`config.mk`:
```
export PLATFORM = ihp-sg13g2
export DESIGN_NAME = frame_eq_compare
export DESIGN_NICKNAME = d
export VERILOG_FILES = /design/src/rtl/frame_eq_compare.sv
export SDC_FILE = /design/constraint.sdc
export NUM_CORES = 1
export LEC_CHECK = 0
export BUFFER_PORTS_ARGS = -buffer_cell sg13g2_buf_2
export CORE_AREA = 30 30 93 96
export CTS_CLUSTER_SIZE = 8
export DETAILED_ROUTE_END_ITERATION = 10
export DIE_AREA = 0 0 123 126
export HOLD_SLACK_MARGIN = 0.06
export PLACE_DENSITY_LB_ADDON = 0.1
export SYNTH_ARGS = -nofsm -noshare
export SYNTH_HDL_FRONTEND = slang
export SYNTH_SLANG_ARGS = --single-unit
```
`constraint.sdc`:
```
create_clock -name clk -period 1.2 [get_ports clk]
set_input_delay 0.12 -clock clk [delete_from_list [all_inputs] [get_ports clk]]
set_output_delay 0.12 -clock clk [all_outputs]
set_load 0.01 [all_outputs]
```
`src/rtl/frame_eq_compare.sv`:
```
// frame_eq_compare: streaming frame comparator.
// Consumes pairs of WIDTH-bit words over a valid/ready stream. A frame ends
// on a beat with in_last set. Each frame produces one registered result:
// equal/gt/lt, the index of the first differing word, and an overflow flag.
// For the magnitude result, word 0 of a frame is the most significant word.
// Optional build macro FRAME_EQ_COMPARE_MASK_EN adds an in_mask port.
// Mask bits set to 1 are ignored for both the equality and the magnitude compare.
module frame_eq_compare #(
  parameter  int WIDTH     = 8,
  parameter  int MAX_BEATS = 16,
  localparam int IDXW      = $clog2(MAX_BEATS)
) (
  input  logic            clk,
  input  logic            rst,
  input  logic            in_valid,
  output logic            in_ready,
  input  logic [WIDTH-1:0] in_a,
  input  logic [WIDTH-1:0] in_b,
`ifdef FRAME_EQ_COMPARE_MASK_EN
  input  logic [WIDTH-1:0] in_mask,
`endif
  input  logic            in_last,
  output logic            res_valid,
  input  logic            res_ready,
  output logic            res_equal,
  output logic            res_gt,
  output logic            res_lt,
  output logic [IDXW-1:0] res_idx,
  output logic            res_ovf
);

  localparam logic [IDXW-1:0] CNT_MAX = IDXW'(MAX_BEATS - 1);

  typedef enum logic {ACCUM, RESULT} state_t;

  typedef struct packed {
    logic            equal;
    logic            gt;
    logic            lt;
    logic [IDXW-1:0] idx;
    logic            ovf;
  } res_t;

  state_t          state, state_nx;
  res_t            res_q, res_nx;

  logic [IDXW-1:0] cnt;
  logic            mis;
  logic            gt_q;
  logic [IDXW-1:0] idx_q;
  logic            ovf;

  logic [WIDTH-1:0] mask_w;
  logic [WIDTH-1:0] a_m, b_m;
  logic             beat_fire, res_fire;
  logic             diff, first_mis, at_cap;
  logic             mis_nx, gt_nx;
  logic [IDXW-1:0]  idx_nx;

`ifdef FRAME_EQ_COMPARE_MASK_EN
  assign mask_w = in_mask;
`else
  assign mask_w = '0;
`endif

  // Masked operands feed both the difference detect and the magnitude compare
  assign a_m = in_a & ~mask_w;
  assign b_m = in_b & ~mask_w;

  assign beat_fire = in_valid & in_ready;
  assign res_fire  = res_valid & res_ready;
  assign diff      = |(a_m ^ b_m);
  assign first_mis = beat_fire & diff & ~mis;
  assign at_cap    = (cnt == CNT_MAX);

  // State register
  always_ff @(posedge clk or posedge rst) begin
    if (rst) state <= ACCUM;
    else     state <= state_nx;
  end

  // Next-state: a last beat closes the frame, the result handshake reopens it
  always_comb begin
    state_nx = state;
    case (state)
      ACCUM:   if (beat_fire && in_last) state_nx = RESULT;
      RESULT:  if (res_ready)            state_nx = ACCUM;
      default: state_nx = ACCUM;
    endcase
  end

  // Stream handshake outputs are decoded straight from the state
  always_comb begin
    in_ready  = (state == ACCUM);
    res_valid = (state == RESULT);
  end

  // Frame view including the current beat, so a mismatch on the last beat counts
  always_comb begin
    mis_nx = mis | (beat_fire & diff);
    gt_nx  = first_mis ? (a_m > b_m) : gt_q;
    idx_nx = first_mis ? cnt : idx_q;
  end

  // Frame accumulation: beat counter with saturation, first-mismatch capture
  always_ff @(posedge clk or posedge rst) begin
    if (rst) begin
      cnt   <= '0;
      mis   <= 1'b0;
      gt_q  <= 1'b0;
      idx_q <= '0;
      ovf   <= 1'b0;
    end else if (res_fire) begin
      cnt   <= '0;
      mis   <= 1'b0;
      gt_q  <= 1'b0;
      idx_q <= '0;
      ovf   <= 1'b0;
    end else if (beat_fire) begin
      if (first_mis) begin
        mis   <= 1'b1;
        gt_q  <= gt_nx;
        idx_q <= idx_nx;
      end
      // Once the counter saturates, further beats report the last index
      // and mark the frame as oversized
      if (!in_last) begin
        if (at_cap) ovf <= 1'b1;
        else        cnt <= cnt + 1'b1;
      end
    end
  end

  // Result encoding: exactly one of equal/gt/lt; idx forced to 0 when equal
  always_comb begin
    res_nx       = res_q;
    res_nx.equal = ~mis_nx;
    res_nx.gt    = mis_nx & gt_nx;
    res_nx.lt    = mis_nx & ~gt_nx;
    res_nx.idx   = mis_nx ? idx_nx : '0;
    res_nx.ovf   = ovf;
  end

  // Result register: loads on the last beat and otherwise holds
  always_ff @(posedge clk or posedge rst) begin
    if (rst)                      res_q <= '0;
    else if (beat_fire && in_last) res_q <= res_nx;
  end

  assign res_equal = res_q.equal;
  assign res_gt    = res_q.gt;
  assign res_lt    = res_q.lt;
  assign res_idx   = res_q.idx;
  assign res_ovf   = res_q.ovf;

endmodule
```
# == Word-level counts from Yosys, hierarchy flattened ==
# Index checks and enable logic that the tools add are counted.
# W data, S select, Z words.
# classes
addsub,1
magnitude_cmp,1
n_eq_ne,3
mux,23
n_bitwise,12
n_reduce_logical,8
# op_table
operator,count
$mux W4,9
$mux W1,13
$gt A8 B8 Y1,1
$reduce_or A8 Y1,1
$xor A8 B8 Y8,1
$and A1 B1 Y1,6
$reduce_and A3 Y1,2
$reduce_bool A2 Y1,3
$add A4 B1 Y4 const B,1
$eq A4 B4 Y1 const B,1
$not A1 Y1,4
$ne A2 B1 Y1 const B,1
$ne A2 B2 Y1 const B,1
$pmux W1 S2,1
$reduce_and A2 Y1,1
$logic_and A1 B1 Y1,1
$or A1 B1 Y1,1
# totals
ff_bits,20
input_bits,21
wordCells,59

# == Depth between registers and ports, before layout ==
# Gate-level depths: netlist (run 1).
# logic_depth
depth_word,8
ltp_mapped,8
mapped_depth_nobuf,6

# == Worst setup path after synthesis (run 1) ==
# OpenSTA, ideal clock, no wires.
# synth_path
path_type,input port to flip-flop
start,input in_b[4]
end,"register res_q, in the netlist res_idx[0]"
setup_ps,126
t_arrival_ps,840
setup_slack_ps,234
path_stages,8
cell_sequence,xor2_1 > nor4_2 > a21oi_2 > and2_1 > buf_4 > buf_8 > a22oi_1 > o21ai_1
# synth_via
elab_chain_len,6
word_cells_on_any_way,7
classes_between,mux: 2; bitwise: 4; reduce/logical: 1
# synth_lines
element,line,source
"start, declared",18,"input logic [WIDTH-1:0] in_b,"
$xor A8 B8 Y8 *,72,assign diff = |(a_m ^ b_m);
$reduce_or A8 Y1 *,72,
$and A1 B1 Y1 *,"73, 100",
$and A1 B1 Y1,73,assign first_mis = beat_fire & diff & ~mis;
$mux W4,102,idx_nx = first_mis ? cnt : idx_q;
$mux W4 *,140,res_nx.idx = mis_nx ? idx_nx : '0;
"end signal, assigned",147,else if (beat_fire && in_last) res_q <= res_nx;
"end, declared",45,"res_t res_q, res_nx;"
# Mark *: on every way between the ends. The rest lies on a longest branch, timed or not.
# A chain may end at the register's enable or synchronous reset.

# == Final worst setup path (run 1) ==
# layout_path
start,"register state, in the netlist res_valid"
end,"register res_q, in the netlist res_idx[0]"
# layout_via
elab_chain_len,6
word_cells_on_any_way,8
classes_between,mux: 2; bitwise: 5; reduce/logical: 1
# layout_lines
element,line,source
"start, declared",44,"state_t state, state_nx;"
"start signal, assigned",79,else state <= state_nx;
$not A1 Y1 *,--,
$and A1 B1 Y1 *,70,assign beat_fire = in_valid & in_ready;
$and A1 B1 Y1,"73, 100",
$and A1 B1 Y1,73,
$mux W4,102,
$mux W4,140,
# Marks and branches as above.

==> metrics.cfg, run 1 <==
[run_status]
outcome=complete, no violations

[worst_setup_path]
crit_type=reg2reg
startpoint=res_valid$_DFF_PP0_
cp.arrival_ps=1100
worstPathMaxFanout=7
required_ps=1260
start_kind=flop
cp_top_family=simple AND/OR/NAND/NOR gates
endpoint_kind=flop
cpMaxStageDelayCell=dfrbpq_1
path_buf_inv=2
timing.rr.start=res_valid$_DFF_PP0_
path_cells=nor2b_2 -> inv_1 -> a21oi_2 -> and2_1 -> buf_2 -> a22oi_1 -> o21ai_1
cp_slowest_stage_delay_ps=230

[global_route]
grt_max_degree=8
grt_remaining_overflow=0
antenna_found_initial=0
grt_use_total=0.0352
grt_pass1_wl_um=5960
first_global_vias=940

[min_path]
hp-start=res_ready
hp-class=in2reg

[sta]
fmax_ghz=0.962
fin_crit_sh=0.866
period_needed_ps=1040
fin_tns_setup_ps=0
finClkSkew_ps=4.82
slew_headroom=0.927
fanout_violations=0
worst_pin_slew_ps=184
worst_hold_slack_ps=89.5
setup_viol=0
hold_viol=0
rsz0062_at_grt=false
slew_viol_final=0

[yosys]
synth_seq_area_share=0.495
synthesis.area_um2=1980
yosysMostFrequentCell=dfrbpq_1
syn_inst=123
synth.avg_cell_area_um2=16.1
synthDominantCellAreaShare=0.495
ys_top_cells_by_count=20 x dfrbpq_1, 12 x nand2_1, 12 x nand2b_1
ys_warn_count=1
synth_nets=144
yosysTopAreaCell=dfrbpq_1
yosys_register_bits=20
synth_area_leaders=dfrbpq_1 49%, xor2_1 5.9%, nand2b_1 5.5%, a21oi_1 5.0%, o21ai_1 5.0%
synthFlopType=dfrbpq_1
yosysUniqueCellTypes=22

[finish]
area_growth_syn_to_layout_pct=16.8
nets=186
antenna_cells=0
finalNonFillerCells=163
drive_gt1_frac=0.245
n_fill_cell=231
utilization=0.576

[detailed_routing]
drt_iter0_drc=29
viasPerCell=5.89
metal2_length_um=2220
drtAntennaViolNets=0
via_count=960
totalWireLength_um=3960
wl_metal3_um=1670
dr_wl_metal4_um=73
drc=0
dr.pass1.iters=4
wl_per_cell_um=24.3

[die]
n_tap_cell=0
io_pins=31
die_h_um=126
row_count=17
core_area_um2=4010
initial_core_util=0.494
fp.dieW_um=123
die-area_um2=15500

[clocking]
cts.path.max_buffers=2
cts_resized=0
cts_buffers=5
clockRootBuffer=buf_2
clk_pin_slew_ps=50
postCtsHoldBufs=0
clkLatencyLatePin_ps=190
postCtsSetupRepairBufs=0
htreeDepth=2
cts_tree=built
clock_sinks=20

[placement]
dpl.cell_count=158
port_buffers=30
gp_congestion=0.512
hpwlAfterDp_um=3330

[power_and_ir_drop]
max-vdd-ir-drop_mv=3.66
power_leakage_nw=115
power_mw=1.58
power_density_nw_per_um2=684

[run]
maxCapViolCount=0

-- cell type report --
class	count	area, µm²	area share
sequential	20	980	0.424
clock buffer	5	45.4	0.0196
timing repair buffer	39	339	0.147
inverter	10	54.4	0.0235
multi-input combinational	89	893	0.386
-- layer usage --
layer | share of wire | track usage | vias up
Metal1 | - | - | 511
Metal2 | 0.56 | 0.0899 | 431
Metal3 | 0.42 | 0.0554 | 18
Metal4 | 0.018 | 0 | 0
Metal5 | 0 | 0 | -
-- power by group --
part	switching [mW]	internal, mW
sequential	0.0583	1.05
clock	0.133	0.0829
combinational	0.133	0.124
-- placed cells by master (no fill, tap or decap) --
| master | n |
|---|---|
| nor2_1 | 8 |
| nand2b_1 | 12 |
| nor4_1 | 1 |
| inv_1 | 10 |
| nand3_1 | 1 |
| a21oi_1 | 11 |
| nor4_2 | 2 |
| xor2_1 | 8 |
| nor2b_1 | 4 |
| dfrbpq_1 | 20 |
| mux2_1 | 2 |
| and2_1 | 4 |
| nand2_1 | 12 |
| a221oi_1 | 3 |
| o21ai_1 | 11 |
| buf_2 | 36 |
| a22oi_1 | 4 |
| buf_1 | 8 |
| nor3_1 | 4 |
| a21oi_2 | 1 |
| nor2b_2 | 1 |
-- per-stage QoR --
stage	cell area [µm²]	worst slack, ps
2_1_floorplan	1980	234
3_3_place_gp	2270	67.9
3_5_place_dp	2270	50.0
4_1_cts	2310	160
5_1_grt	2310	53.6
6_report	2310	160
-- logic make-up after synthesis --
family	count (synthesis)	share of synthesized area
flops	20	0.495
mux	2	0.0183
compound gates	30	0.152
simple gates	49	0.222
buf+inv	14	0.0541
xor+xnor	8	0.0587
-- path summary, 6_finish.rpt --
| kind | end | slack [ps] | cells past startpoint |
|---|---|---|---|
| worst max-delay path | res_idx[0]$_DFFE_PP0P_ | 160 | 7 |
| worst min-delay path | res_valid$_DFF_PP0_ | 90 | 2 |
| worst max register to register | res_idx[0]$_DFFE_PP0P_ | 160 | 7 |
| worst min register to register | res_idx[1]$_DFFE_PP0P_ | 290 | 2 |
| max in group asynchronous | res_valid$_DFF_PP0_ | 680 | 3 |
| min in group asynchronous | idx_q[2]$_DFFE_PP0P_ | 260 | 2 |
Power figures use the tool's default switching activity.
==> run 2, diff against run 1 <==
--- a/config.mk
+++ b/config.mk
@@ -6,11 +6,12 @@
 export NUM_CORES = 1
 export LEC_CHECK = 0
 export BUFFER_PORTS_ARGS = -buffer_cell sg13g2_buf_2
-export CORE_AREA = 30 30 93 96
+export CORE_MARGIN = 30
+export CORE_UTILIZATION = 35
 export CTS_CLUSTER_SIZE = 8
 export DETAILED_ROUTE_END_ITERATION = 10
-export DIE_AREA = 0 0 123 126
 export HOLD_SLACK_MARGIN = 0.06
+export MAX_ROUTING_LAYER = Metal4
 export PLACE_DENSITY_LB_ADDON = 0.1
 export SYNTH_ARGS = -nofsm -noshare
 export SYNTH_HDL_FRONTEND = slang
==> run 2 against run 1 <==
  * Via count fell by 7.7%
  * Highest routed layer unchanged
  * Largest power group unchanged
  * Cell area rose by 0.55%
  * Wire length fell by 3.9%
  * Maximum frequency rose by 4.2%
  * Critical path type unchanged
==> metrics.cfg, run 2 (same netlist as run 1, synthesis figures left out) <==
[global_route]
metal3_usage=0.0501  ; was 0.0554
antenna_found_initial=0  ; unchanged
grt_util_metal2=0.0748  ; was 0.0899
grt_max_degree=9  ; was 8
first_global_vias=967  ; was 940
grt_remaining_overflow=0  ; unchanged
grt_util_metal4=0  ; unchanged
top_usage_layer=Metal2  ; unchanged
grt_use_total=0.0424  ; was 0.0352
grt_pass1_wl_um=5920  ; was 5960 µm

[placement]
gp_congestion=0.585  ; was 0.512
port_buffers=30  ; unchanged
hpwlAfterDp_um=3210  ; was 3330 µm
dpl_cell_area_um2=2250  ; was 2270 µm²
place_worst_setup_slack_ps=35.9  ; was 50.0 ps
dpl.cell_count=156  ; was 158

[finish]
area_growth_syn_to_layout_pct=17.4  ; was 16.8%
drive_gt1_frac=0.248  ; was 0.245
n_fill_cell=355  ; was 231
fin_area_um2=2320  ; was 2310 µm²
antenna_cells=0  ; unchanged
utilization=0.432  ; was 0.576
finalNonFillerCells=161  ; was 163
layout_common_cells=31 x buf_2, 20 x dfrbpq_1, 12 x nand2_1, 12 x nand2b_1  ; was 36 x buf_2, 20 x dfrbpq_1, 12 x nand2_1, 12 x nand2b_1
layout_commonest_cell=buf_2  ; unchanged
nets=184  ; was 186

[clocking]
postCtsSetupRepairBufs=0  ; unchanged
cts.path.max_buffers=2  ; unchanged
postCtsHoldBufs=0  ; unchanged
cts_tree=built  ; unchanged
htreeDepth=2  ; unchanged
clockRootBuffer=buf_4  ; was buf_2
cts_resized=0  ; unchanged
clk_pin_slew_ps=40  ; was 50 ps
clkLatencyLatePin_ps=190  ; about the same
cts_buffers=5  ; unchanged
clock_sinks=20  ; unchanged

[worst_setup_path]
worstPathMaxFanout=8  ; was 7
endpoint_kind=flop  ; unchanged
required_ps=1260  ; about the same
start_kind=flop  ; unchanged
cp.arrival_ps=1060  ; was 1100 ps
reg2regPathDepth=7  ; unchanged
crit_type=reg2reg  ; unchanged

[detailed_routing]
drt_iter0_drc=17  ; was 29
dr.pass1.iters=4  ; unchanged
totalWireLength_um=3810  ; was 3960 µm
drtAntennaViolNets=0  ; unchanged
drc=0  ; unchanged
viasPerCell=5.50  ; was 5.89
via_count=886  ; was 960
wl_per_cell_um=23.7  ; was 24.3 µm

[die]
die_h_um=135  ; was 126 µm
row_count=19  ; was 17
io_pins=31  ; unchanged
n_tap_cell=0  ; unchanged
die-area_um2=18300  ; was 15,500 µm²
core_area_um2=5380  ; was 4010 µm²
fp.dieW_um=135  ; was 123 µm
initial_core_util=0.368  ; was 0.494

[sta]
finClkSkew_ps=1.79  ; was 4.82 ps
fin_tns_setup_ps=0  ; unchanged
slew_headroom=0.901  ; was 0.927
rsz0062_at_grt=false  ; unchanged
worst_hold_slack_ps=90.6  ; was 89.5 ps
slew_viol_final=0  ; unchanged
period_needed_ps=998  ; was 1040 ps
fin_crit_sh=0.831  ; was 0.866
setup_viol=0  ; unchanged
fmax_ghz=1.00  ; was 0.962 GHz
timing.final.ws_setup_ps=202  ; was 160 ps
fanout_violations=0  ; unchanged
worst_pin_slew_ps=249  ; was 184 ps
hold_viol=0  ; unchanged

[power_and_ir_drop]
power_mw=1.65  ; was 1.58 mW
max-vdd-ir-drop_mv=4.15  ; was 3.66 mV
power_density_nw_per_um2=711  ; was 684 nW/µm²
power_leakage_nw=197  ; was 115 nW

[run_status]
outcome=complete, no violations  ; unchanged

[run]
maxCapViolCount=0  ; unchanged

[min_path]
holdPathStages=2  ; unchanged
hp-class=in2reg  ; unchanged

run 2: critical path, stage by stage (launching register included):
cell      delay, ps
dfrbpq_1        190
nor2b_2          80
inv_1            50
a21oi_2          70
and2_1          170
buf_2           140
a22oi_1          70
o21ai_1          90
run 2: power by group:
part / total, mW / internal (mW) / switching [mW]
clock: 0.290 / 0.153 / 0.137
sequential: 1.11 / 1.05 / 0.0546
combinational: 0.256 / 0.124 / 0.132
total: 1.65 / 1.33 / 0.324
run 2: layer usage:
layer	routed length [µm]	vias up
Metal5	0	-
Metal4	25	0
Metal3	1660	4
Metal1	-	508
Metal2	2130	374
run 2: area by class of cell:
cell class              instances  area (µm²)  share of cell area
clock buffers                   5        72.6              0.0312
inverters                      10        54.4              0.0234
multi-input cells              89         893               0.384
flip-flops and latches         20         980               0.422
repair buffers                 37         325               0.140
run 2: worst paths after layout:
kind	startpoint	endpoint	slack (ps)
worst max-delay path	res_valid$_DFF_PP0_	res_idx[0]$_DFFE_PP0P_	200
worst min-delay path	res_ready	res_valid$_DFF_PP0_	90
worst max register to register	res_valid$_DFF_PP0_	res_idx[0]$_DFFE_PP0P_	200
worst min register to register	res_idx[0]$_DFFE_PP0P_	res_idx[0]$_DFFE_PP0P_	280
max in group asynchronous	rst	res_idx[2]$_DFFE_PP0P_	660
min in group asynchronous	rst	res_ovf$_DFFE_PP0P_	240
